<file path="config.mk">
export PLATFORM = asap7
export DESIGN_NAME = multicycle_ctrl_fsm
export DESIGN_NICKNAME = d
export VERILOG_FILES = /design/src/rtl/multicycle_ctrl_fsm.sv
export SDC_FILE = /design/constraint.sdc
export NUM_CORES = 1
export LEC_CHECK = 0
export BUFFER_PORTS_ARGS = -buffer_cell BUFx4_ASAP7_75t_R
export CORE_AREA = 1 1 5.9 6.1
export CORNER = BC
export DETAILED_ROUTE_END_ITERATION = 8
export DIE_AREA = 0 0 6.9 7.1
export HOLD_SLACK_MARGIN = 15.0
export PLACE_DENSITY = 0.79
export SETUP_SLACK_MARGIN = 20.0
export SLEW_MARGIN = 10
export SYNTH_ARGS = -nofsm -noshare
export SYNTH_HDL_FRONTEND = slang
export SYNTH_SLANG_ARGS = --single-unit
</file>
<file path="constraint.sdc">
# times in ps, capacitances in fF
create_clock -name clk -period 200 [get_ports clk]
set_input_delay 20 -clock clk [delete_from_list [all_inputs] [get_ports clk]]
set_output_delay 20 -clock clk [all_outputs]
set_load 1 [all_outputs]
</file>
<file path="src/rtl/multicycle_ctrl_fsm.sv">
// rtl/multicycle_ctrl_fsm.sv - multicycle CPU control FSM (fetch/decode/exec/mem/wb/halt)
module multicycle_ctrl_fsm (
    input  logic       clk,
    input  logic       rst_n,
    input  logic [3:0] I_Opcode,
    input  logic       I_Zero,
    input  logic       I_MemReady,
    output logic       C_ALUSrc_A,
    output logic [2:0] C_ALUSrc_B,
    output logic       C_SignExtend,
    output logic [1:0] C_RegDstRead1R,
    output logic       C_RegDstRead2R,
    output logic       C_PCWrite,
    output logic       C_PCSrc,
    output logic       C_IRWrite,
    output logic       C_MemRead,
    output logic       C_MemWrite,
    output logic       C_RegWrite,
    output logic       C_Halted,
    output logic       C_Illegal
);

    typedef enum logic [2:0] {
        S_FETCH  = 3'd0,
        S_DECODE = 3'd1,
        S_EXEC   = 3'd2,
        S_MEM    = 3'd3,
        S_WB     = 3'd4,
        S_HALT   = 3'd5
    } state_t;

    localparam logic [3:0] OP_R    = 4'b0000;
    localparam logic [3:0] OP_ADDI = 4'b0001;
    localparam logic [3:0] OP_ORI  = 4'b0010;
    localparam logic [3:0] OP_LW   = 4'b0011;
    localparam logic [3:0] OP_SW   = 4'b0100;
    localparam logic [3:0] OP_BEQ  = 4'b0101;
    localparam logic [3:0] OP_JMP  = 4'b0110;
    localparam logic [3:0] OP_HALT = 4'b1111;

    state_t     state_q, state_d;
    logic [3:0] opcode_q, opcode_d;
    logic       illegal_q, illegal_d;

    always_ff @(posedge clk or negedge rst_n) begin
        if (!rst_n) begin
            state_q   <= S_FETCH;
            opcode_q  <= 4'b0000;
            illegal_q <= 1'b0;
        end else begin
            state_q   <= state_d;
            opcode_q  <= opcode_d;
            illegal_q <= illegal_d;
        end
    end

    always_comb begin
        state_d   = state_q;
        opcode_d  = opcode_q;
        illegal_d = illegal_q;
        case (state_q)
            S_FETCH: begin
                if (I_MemReady) state_d = S_DECODE;
            end
            S_DECODE: begin
                opcode_d = I_Opcode;
                case (I_Opcode)
                    OP_R, OP_ADDI, OP_ORI, OP_LW,
                    OP_SW, OP_BEQ, OP_JMP: state_d = S_EXEC;
                    OP_HALT:               state_d = S_HALT;
                    default: begin
                        state_d   = S_HALT;
                        illegal_d = 1'b1;
                    end
                endcase
            end
            S_EXEC: begin
                case (opcode_q)
                    OP_R, OP_ADDI, OP_ORI: state_d = S_WB;
                    OP_LW, OP_SW:          state_d = S_MEM;
                    default:               state_d = S_FETCH;
                endcase
            end
            S_MEM: begin
                if (I_MemReady) state_d = (opcode_q == OP_LW) ? S_WB : S_FETCH;
            end
            S_WB:    state_d = S_FETCH;
            S_HALT:  state_d = S_HALT;
            default: state_d = S_FETCH;
        endcase
    end

    // Outputs are gated by rst_n so nothing strobes while reset is held.
    always_comb begin
        C_ALUSrc_A     = 1'b0;
        C_ALUSrc_B     = 3'b000;
        C_SignExtend   = 1'b0;
        C_RegDstRead1R = 2'b00;
        C_RegDstRead2R = 1'b0;
        C_PCWrite      = 1'b0;
        C_PCSrc        = 1'b0;
        C_IRWrite      = 1'b0;
        C_MemRead      = 1'b0;
        C_MemWrite     = 1'b0;
        C_RegWrite     = 1'b0;
        C_Halted       = 1'b0;
        C_Illegal      = illegal_q & rst_n;
        if (rst_n) begin
            case (state_q)
                S_FETCH: begin
                    C_MemRead  = 1'b1;
                    C_ALUSrc_B = 3'b001;
                    C_IRWrite  = I_MemReady;
                    C_PCWrite  = I_MemReady;
                end
                S_DECODE: begin
                    C_ALUSrc_B = 3'b011;
                end
                S_EXEC: begin
                    case (opcode_q)
                        OP_R: begin
                            C_ALUSrc_A = 1'b1;
                        end
                        OP_ADDI, OP_LW: begin
                            C_ALUSrc_A   = 1'b1;
                            C_ALUSrc_B   = 3'b010;
                            C_SignExtend = 1'b1;
                        end
                        OP_ORI: begin
                            C_ALUSrc_A = 1'b1;
                            C_ALUSrc_B = 3'b010;
                        end
                        OP_SW: begin
                            C_ALUSrc_A     = 1'b1;
                            C_ALUSrc_B     = 3'b010;
                            C_SignExtend   = 1'b1;
                            C_RegDstRead2R = 1'b1;
                        end
                        OP_BEQ: begin
                            C_ALUSrc_A = 1'b1;
                            C_PCWrite  = I_Zero;
                            C_PCSrc    = 1'b1;
                        end
                        OP_JMP: begin
                            C_ALUSrc_B = 3'b100;
                            C_PCWrite  = 1'b1;
                        end
                        default: ;
                    endcase
                end
                S_MEM: begin
                    if (opcode_q == OP_LW) begin
                        C_MemRead = 1'b1;
                    end else begin
                        C_MemWrite     = 1'b1;
                        C_RegDstRead2R = 1'b1;
                    end
                end
                S_WB:    C_RegWrite = 1'b1;
                S_HALT:  C_Halted   = 1'b1;
                default: ;
            endcase
        end
    end

endmodule

</file>
==> results of run 1 <==
## per-stage QoR
step	worst slack [ps]	instances	utilization [%]	cell area [µm²]	hold WS, ps
after CTS	12.8	167	66.0	15.6	23.1
after floorplan	41.7	90	-	10.4	3.10
after global placement	27.0	142	54.9	13.0	29.6
after global routing	6.08	168	67.1	15.8	22.1
final	9.73	168	67.1	15.8	23.2
after detailed placement	24.2	142	54.9	13.0	29.6
## area by class of cell
class,count,area (µm²),share of cell area [%]
Clock buffer,3,0.219,1.38
Sequential cell,8,3.03,19.1
Inverter,8,0.379,2.39
Timing Repair Buffer,47,4.90,30.9
Tap cell,36,1.05,6.62
Multi-Input combinational cell,56,5.83,36.8
Tie cell,10,0.437,2.76
## per-layer routing
metal  vias up  routed length (µm)  global-route usage, %  share of wire (%)
M3          58                 121                   12.4                 53
M7           -                   0                      0                  0
M4          15                  22                   2.09                9.6
M1         368                   -                      -                  -
M2         481                  76                   13.2                 33
M6           0                   0                      0                  0
M5           0                  10                   3.16                4.3
## worst register-to-register path, delay by kind of cell (launching register included)
kind | cells | stage delay [ps]
AOI/OAI and AO/OA | 2 | 29
buffers and inverters | 3 | 36
DFF | 1 | 45
and+or+nand+nor | 1 | 26
## worst paths after layout
check | startpoint | endpoint | slack [ps] | cells past startpoint
max in group asynchronous | rst_n | opcode_q[1] | 162 | 3
min in group asynchronous | rst_n | illegal_q | 24 | 3
hold / removal | I_Opcode[1] | opcode_q[1] | 23 | 3
hold reg to reg | illegal_q | illegal_q | 47 | 2
setup reg to reg | state_q[1] | state_q[2] | 51 | 6
setup / recovery | opcode_q[2] | C_MemRead | 10 | 6
## layout by cell type, fill, tap and decap left out
| cell | instances |
|---|---|
| BUFx3 | 20 |
| AND3x1 | 11 |
| BUFx4 | 11 |
| BUFx6f | 10 |
| AO21x1 | 9 |
| DFFASRHQNx1 | 8 |
| TIEHIx1 | 8 |
| INVx1 | 6 |
| BUFx2 | 6 |
| OA21x2 | 5 |
| AND2x2 | 5 |
| AND4x2 | 4 |
| NOR2x1 | 4 |
| OR3x1 | 3 |
| BUFx4f | 3 |
| INVx2 | 2 |
| AND4x1 | 2 |
| AND3x2 | 2 |
| TIELOx1 | 2 |
| AND3x4 | 1 |
| NAND2x2 | 1 |
| AOI21x1 | 1 |
| AND2x4 | 1 |
| NOR2x2 | 1 |
| OR2x6 | 1 |
| OA211x2 | 1 |
| XNOR2x2 | 1 |
| AOI211x1 | 1 |
| XOR2x2 | 1 |
| OR4x1 | 1 |
## kinds of logic after synthesis
| logic type | after synthesis | share of synthesized area [%] |
|---|---|---|
| simple gates | 37 | 36.3 |
| xor+xnor | 2 | 3.19 |
| compound gates | 17 | 17.0 |
| other cells | 2 | 0.871 |
| buf+inv | 16 | 12.5 |
| flops | 8 | 30.2 |
## power by group through the flow
stage,clock network (mW),logic (mW),registers [mW]
after floorplan,0,0.00675,0.0381
after global placement,0,0.0131,0.0381
after detailed placement,0,0.0132,0.0381
after CTS,0.0398,0.0144,0.0373
after global routing,0.0425,0.0153,0.0372
final,0.0392,0.0145,0.0373
## flip-flops by register name (all words and copies together), names as in the netlist
register   count
opcode_q       4
state_q        3
illegal_q      1
## timing repair
action | in CTS | in global routing
cloned | 0 | 0
resized for setup | 15 | 6
pin swaps | 11 | 2
hold buffers | 3 | 0
setup buffers | 19 | 1
endpoints found under the hold margin | 9 | 0
setup endpoints to repair | 9 | 11
==> metrics.cfg, run 1 <==
[status]
outcome=finished, final reports clean

[clock_network]
tritoncts=built
htree_num_levels=1
root_buffer=BUFx2
cts.sinks=8
clkLatencyLatePin_ps=27
clk_pin_slew_worst_paths_ps=10
cts_buffer_depth=2
cts_buffers=3

[timing]
fin_tns_setup_ps=0
timing.fmax_ghz=5.26
max_slew.worst_pin.slew_ps=44.1
min_period_ps=190
fin_skew_ps=1.39
rsz0062_at_grt=true
finalSetupViolCount=0
slew_headroom_pct=86.2
hold_violations=0
post-route-period-util_pct=95.1
maxSlewViolCount=0

[worst_setup_path]
crit_slowest_cell=DFFASRHQNx1
max_stage_delay_ps=43
cp_max_fo=3
crit_buf_inv=3
critPathCaptureType=primary output
start_kind=register
cp_common_cell=AND3x1
crit_family=buffers and inverters
criticalPathCategory=reg -> out
crit_arrival_ps=170
worstPathRequired_ps=180
crit_path_cell_trace=BUFx3, BUFx6f, AND3x1, AO21x1, AND3x1, BUFx4f

[synthesis]
ys_top_cells_by_count=11 x AND3x1, 9 x AO21x1, 8 x DFFASRHQNx1
synth_top_cell_by_area=DFFASRHQNx1
synth_ff_type=DFFASRHQNx1
synth_area_leaders=DFFASRHQNx1 30%, AND3x1 9.6%, AO21x1 7.8%
ys_warn_count=1
netlist.area_leader.share_pct=30.2
seq_area_frac_synth_pct=30.2
syn_area_um2=10.0
async_reset_ff_share_pct=100
avgSynthCellArea_um2=0.123
netlist_instances=82
synth_seq_cells=8
synth_most_common_cell=AND3x1
synth.distinct_cells=27

[pwr]
clockPowerShare_pct=43.0
p_switching_uw=26.2
swShare_pct=28.8
p_total_uw=91.0
leakage_nw=12.5
vdd_ir_drop_max_mv=1.79
p_int_uw=64.8
p_per_area_mw_per_mm2=5740
pwr-share-seq_pct=41.0
combPwrFrac_pct=16.0

[detailed_routing]
post_drt_via_cell_ratio=5.49
routed_wl_um=230
dr.pass1.iters=3
drc_errors=0
num_vias=922
drtIter0Drc=15
drtAntennaViolNets=0
wl_per_cell_um=1.37

[die]
num_rows=18
core_um2=23.6
start_util_pct=42.5
die_y_um=7.10
die-area_um2=49.0
pin_count=24
die_w_um=6.90

[flow_run]
cap_violations=0

[hold_path]
hold_class=in -> reg

[finish]
area_delta_synth_final_pct=57.8
antenna_cells=0
drive_gt1_share_pct=57.6
fin_nets=142
n_fill_cell=131

[placement]
portBuffers=21
dp_hpwl_um=160
gp_congestion=0.459

[grt]
grt_max_degree=12
grt_usage_pct=6.29
grt-ovfl-total=0
grt_pass1_wl_um=399
grt_pass1_vias=931

(Power assumes the default switching activity.)
==> run 2: changes to the inputs <==
==> constraint.sdc (replaced) <==
# times in ps, capacitances in fF
create_clock -name clk -period 200 [get_ports clk]
set_input_delay 40 -clock clk [delete_from_list [all_inputs] [get_ports clk]]
set_output_delay 40 -clock clk [all_outputs]
set_load 1 [all_outputs]
==> run 2 against run 1 <==
  * The run now ends with negative setup slack unresolved
  * Combinational power is 3% lower
  * Die area stayed put
  * Global-route usage is 0.19 points higher
  * Register-to-register slack worse by 9 ps
  * Count of clock-buffer cells in the layout stayed put
  * Non-clock buffer count stayed put
  * Sequential share of layout area is 0.16 points higher
  * Critical path depth is 1 higher
  * Final area is 0.83% lower
  * Total power is 0.21% higher
  * Core utilization is 0.56 points lower
==> metrics.cfg, run 2 (synthesized netlist as in run 1, its figures left out) <==
[finish]
fin_area_um2=15.7  ; -0.83%
largest_reg_flops=4  ; unchanged
drive_gt1_share_pct=58.3  ; +0.76 points
largestRegisters=opcode_q (4), state_q (3), illegal_q (1)
area_delta_synth_final_pct=56.5
largest-register=opcode_q
layout_commonest_cell=BUFx3
fin_nets=142  ; unchanged
antenna_cells=0  ; unchanged
final_cell_mix=24 x BUFx3, 11 x AND3x1, 11 x BUFx4

[detailed_routing]
m4_length_um=23  ; +4.5%
drc_errors=0  ; unchanged
dr.pass1.iters=2  ; -1
num_vias=934  ; +1.3%
wl_m2_um=75  ; -1.3%
post_drt_via_cell_ratio=5.56  ; +1.3%
drtAntennaViolNets=0  ; unchanged
drtIter0Drc=3  ; -12
wl_m3_um=123  ; +1.7%
routed_wl_um=234  ; +1.7%
wl_per_cell_um=1.39  ; +1.7%

[clock_network]
root_buffer=BUFx2
cts_buffer_depth=2  ; unchanged
hold_buffers=0  ; -3
cts.sinks=8  ; unchanged
tritoncts=built
cts_buffers=3  ; unchanged
clk_pin_slew_worst_paths_ps=11  ; about the same
htree_num_levels=1  ; unchanged
clkLatencyLatePin_ps=28  ; about the same

[worst_setup_path]
start_kind=register
worstPathRequired_ps=160  ; -20 ps
max_stage_delay_ps=47  ; +4 ps
crit_arrival_ps=170  ; about the same
cp_max_fo=3  ; unchanged
criticalPathCategory=reg -> out
crit_path_cell_trace=BUFx3, NAND2x2, BUFx6f, AOI21x1, OA21x2, OA21x2, BUFx6f
critPathCaptureType=primary output
crit_slowest_cell=DFFASRHQNx1

[timing]
holdWs_ps=27.4  ; +4.18 ps
fin_skew_ps=1.11  ; -0.279 ps
hold_violations=0  ; unchanged
timing.fmax_ghz=4.76  ; -9.3%
finalSetupViolCount=8  ; +8
slew_headroom_pct=86.7  ; +0.46 points
layout_setup_ws_ps=-9.87  ; -19.6 ps
maxSlewViolCount=0  ; unchanged
rsz0062_at_grt=true
max_slew.worst_pin.slew_ps=42.6  ; -1.48 ps
post-route-period-util_pct=105  ; +9.8 points
min_period_ps=210  ; +19.6 ps

[die]
die_y_um=7.10  ; unchanged
die-area_um2=49.0  ; unchanged
die_w_um=6.90  ; unchanged
core_um2=23.6  ; unchanged
start_util_pct=42.5  ; unchanged
pin_count=24  ; unchanged
num_rows=18  ; unchanged

[pwr]
p_per_area_mw_per_mm2=5800  ; +1.1%
leakage_nw=12.3  ; -1.6%
pwr-share-seq_pct=40.9  ; about the same
p_total_uw=91.2  ; +0.21%
p_switching_uw=26.8  ; +2.5%
vdd_ir_drop_max_mv=1.82  ; +1.5%
clockPowerShare_pct=43.7  ; +0.7 points
combPwrFrac_pct=15.4  ; -0.6 points
p_int_uw=64.3  ; -0.72%
swShare_pct=29.4  ; +0.66 points

[grt]
grt-ovfl-total=0  ; unchanged
grt_pass1_wl_um=404  ; +1.3%
grt_max_degree=18  ; +6
grt_usage_pct=6.48  ; +0.19 points
grt_pass1_vias=960  ; +3.1%

[status]
violations=negative setup slack
outcome=finished with violations

[placement]
dpl-instance-area_um2=13.6  ; +4.7%
dp_hpwl_um=174  ; +8.9%
gp_congestion=0.471  ; +2.5%
portBuffers=21  ; unchanged
dpl_worst_slack_ps=9.84  ; -14.4 ps

[hold_path]
hold_class=in -> async

[flow_run]
cap_violations=0  ; unchanged

run 2: cell types whose count changed in the layout (fill, tap and decap cells not counted):
cell,before,now
INVx1,6,5
BUFx3,20,24
BUFx2,6,3
BUFx6f,10,8
AND3x4,1,0
INVx2,2,3
BUFx4f,3,4
AND3x2,2,3
run 2: worst max-delay path, delay by kind of cell, from the launching register on:
| kind | cells | cell delay, ps |
|---|---|---|
| and+or+nand+nor | 1 | 9 |
| AOI/OAI and AO/OA | 3 | 40 |
| DFF | 1 | 47 |
| buffers and inverters | 3 | 46 |
run 2: path summary, 6_finish.rpt:
kind                             startpoint       endpoint  slack (ps)  cells past startpoint
worst max-delay path            opcode_q[2]  C_ALUSrc_B[1]         -10                      7
worst min-delay path                  rst_n     state_q[2]          27                      2
worst max register to register   state_q[1]    opcode_q[1]          42                      6
worst min register to register    illegal_q      illegal_q          48                      2
max in group asynchronous             rst_n    opcode_q[1]         161                      2
min in group clk                I_Opcode[3]    opcode_q[3]          33                      2
run 2: layout make-up:
cell class	count	area, µm²
Multi-Input combinational cell	56	5.73
Inverter	8	0.394
Tap cell	36	1.05
Sequential cell	8	3.03
Fill cell	123	7.90
Clock buffer	3	0.219
Tie cell	10	0.437
Timing Repair Buffer	47	4.86
run 2: timing repair:
action | 4_1_cts | 5_1_grt
setup endpoints to repair | 12 | 12
setup buffers | 15 | 1
resized for setup | 18 | 0
pin swaps | 14 | 7
run 2: stage by stage:
stage          setup TNS (ps)  instances  utilization, %
5_1_grt                  -104        168            66.5
3_3_place_gp                0        149            57.5
2_1_floorplan               0         90               -
6_report                -57.4        168            66.5
4_1_cts                 -40.9        167            66.2
3_5_place_dp                0        149            57.5
run 2: per-layer routing:
layer / up-vias / part of all wire (%) / track usage [%]
M1: 368 / - / -
M2: 479 / 32 / 12.0
M3: 71 / 53 / 14.0
M4: 16 / 9.8 / 2.25
M5: 0 / 5.1 / 3.34
M6: 0 / 0 / 0
M7: - / 0 / 0
run 2: power groups by stage:
stage	registers [mW]	logic (mW)	clock network (mW)
3_5_place_dp	0.0381	0.0139	0
3_3_place_gp	0.0381	0.0137	0
2_1_floorplan	0.0381	0.00675	0
5_1_grt	0.0372	0.0148	0.0432
4_1_cts	0.0373	0.0140	0.0399
6_report	0.0373	0.0141	0.0398
==> run 3: changes to the inputs <==
==> constraint.sdc (replaced) <==
# times in ps, capacitances in fF
create_clock -name clk -period 210 [get_ports clk]
set_input_delay 21 -clock clk [delete_from_list [all_inputs] [get_ports clk]]
set_output_delay 21 -clock clk [all_outputs]
set_load 1 [all_outputs]
==> run 3 against run 2 <==
  * The flow now finishes without violations
  * Combinational power is essentially flat
  * Setup slack gained 28 ps
  * Non-clock buffer count shrank 6
  * Clock skew grew 0.46 ps
  * Register-to-register slack gained 16 ps
  * Final cell count shrank 3.6%
  * Die area is the same
  * Total power shrank 4.4%
  * Routed wire length shrank 7.3%
  * Critical path type unchanged
  * Largest power group unchanged
==> metrics.cfg, run 3 (synthesized netlist as in run 1, its figures left out) <==
[placement]
portBuffers=21  ; unchanged
dpl-instance-area_um2=12.9  ; -5.2%
dpl_worst_slack_ps=32.0  ; +22.2 ps
dp_hpwl_um=157  ; -9.9%
gp_congestion=0.470  ; -0.11%

[clock_network]
tritoncts=built
clkLatencyLatePin_ps=28  ; about the same
cts_buffers=3  ; unchanged
htree_num_levels=1  ; unchanged
cts_buffer_depth=2  ; unchanged
root_buffer=BUFx2
clk_pin_slew_worst_paths_ps=10  ; about the same
cts.sinks=8  ; unchanged

[detailed_routing]
drtIter0Drc=16  ; +13
routed_wl_um=217  ; -7.3%
wl_per_cell_um=1.34  ; -3.8%
post_drt_via_cell_ratio=5.58  ; +0.37%
num_vias=904  ; -3.2%
drtAntennaViolNets=0  ; unchanged
drc_errors=0  ; unchanged
dr.pass1.iters=2  ; unchanged

[status]
outcome=finished, final reports clean

[pwr]
vdd_ir_drop_max_mv=1.62  ; -11%
leakage_nw=11.4  ; -6.9%
p_per_area_mw_per_mm2=5760  ; -0.62%
p_total_uw=87.1  ; -4.4%

[timing]
max_slew.worst_pin.slew_ps=41.6  ; -0.979 ps
fin_tns_setup_ps=0  ; +57.4 ps
maxSlewViolCount=0  ; unchanged
finalSetupViolCount=0  ; -8
fin_skew_ps=1.57  ; +0.464 ps
post-route-period-util_pct=91.3
timing.fmax_ghz=5.21
slew_headroom_pct=87.0  ; +0.31 points
hold_violations=0  ; unchanged
min_period_ps=192
layout_setup_ws_ps=18.2  ; +28.1 ps
rsz0062_at_grt=true

[finish]
antenna_cells=0  ; unchanged
fin_area_um2=15.1  ; -3.8%
largest_reg_flops=4  ; unchanged
utilization_pct=64.0  ; -2.5 points
largest-register=opcode_q
n_fill_cell=125  ; +1.6%
drive_gt1_share_pct=55.6  ; -2.8 points
area_delta_synth_final_pct=50.5
final_cell_mix=14 x BUFx4, 14 x BUFx3, 11 x AND3x1
seqCellArea_um2=3.03  ; unchanged
largestRegisters=opcode_q (4), state_q (3), illegal_q (1)
fin_nets=136  ; -4.2%
multi_input_area_um2=5.73  ; unchanged

[die]
core_um2=23.6  ; unchanged
start_util_pct=42.5  ; unchanged
pin_count=24  ; unchanged
die_y_um=7.10  ; unchanged
die_w_um=6.90  ; unchanged
die-area_um2=49.0  ; unchanged
num_rows=18  ; unchanged

[grt]
grt_max_degree=12  ; -6
grt_pass1_wl_um=372  ; -7.9%
grt_pass1_vias=898  ; -6.5%
grt-ovfl-total=0  ; unchanged
grt_usage_pct=5.94  ; -0.55 points

[hold_path]
hold-path-cell-count=3
hold_end=opcode_q[0]
hold_class=in -> reg
hp-start=I_Opcode[0]

[flow_run]
cap_violations=0  ; unchanged

[worst_setup_path]
crit_family=simple AND/OR/NAND/NOR gates
critPathCaptureType=primary output
criticalPathCategory=reg -> out
max_stage_delay_ps=47  ; about the same
crit_buf_inv=2  ; -1
r2r_setup_slack_ps=58  ; +16 ps
worstPathRequired_ps=189  ; +29 ps
rr_startpoint=opcode_q[3]
worst-path-stages=6  ; -1
cp_max_fo=3  ; unchanged
crit_path_cell_trace=BUFx3, NAND2x2, OR3x1, AND4x2, OR2x6, BUFx6f
reg2reg_to=state_q[2]
crit_slowest_cell=DFFASRHQNx1
rr_worst_depth=5  ; -1
crit_arrival_ps=171  ; about the same
start_kind=register

-- run 3: changes by cell type in the layout (fill, tap and decap cells not counted), sizes merged --
| cell | delta |
|---|---|
| BUF | -6 |
-- run 3: worst max-delay path by stage --
stage / from / to / slack, ps
6_report: opcode_q[2] / C_RegDstRead2R / 18
3_5_place_dp: opcode_q[3] / C_RegDstRead2R / 32
5_1_grt: state_q[1] / C_PCSrc / 13
2_1_floorplan: state_q[1] / C_ALUSrc_B[2] / 51
3_3_place_gp: opcode_q[2] / C_RegDstRead2R / 33
4_1_cts: state_q[1] / C_PCSrc / 18
-- run 3: timing repair --
| item | in CTS | in global routing |
|---|---|---|
| gates resized for setup | 7 | 6 |
| endpoints found under the hold margin | 9 | 0 |
| setup buffers | 15 | 0 |
| setup endpoints to repair | 7 | 7 |
| hold buffers | 3 | 0 |
| pin swaps | 6 | 6 |
-- run 3: area by class of cell --
type / instances / share of cell area, %
inverter: 8 / 2.51
tie: 10 / 2.89
sequential: 8 / 20.1
tap: 36 / 6.94
multi-input combinational: 56 / 37.9
timing repair buffer: 41 / 28.3
clock buffer: 3 / 1.45
-- run 3: layer usage --
metal  global-route usage [%]  routed length, µm
M5                       2.90                  9
M3                       12.1                110
M6                          0                  0
M4                       1.59                 18
M2                       12.4                 79
M7                          0                  0
-- run 3: worst min-delay path, cell delays in order --
cell and delay (ps):
BUFx4 16, AND2x2 14, AO21x1 12
-- run 3: metrics by stage --
| stage | hold slack (ps) | std cells |
|---|---|---|
| global placement | 30.7 | 141 |
| finish | 24.0 | 162 |
| floorplan | 4.10 | 90 |
| CTS | 24.1 | 162 |
| global route | 23.1 | 162 |
| detailed placement | 30.5 | 141 |
-- run 3: power breakdown --
part           switching (mW)  total, mW  internal, mW
Combinational         0.00682     0.0139       0.00710
Clock                  0.0186     0.0377        0.0191
Sequential                  0     0.0355        0.0355
Total                  0.0254     0.0871        0.0617
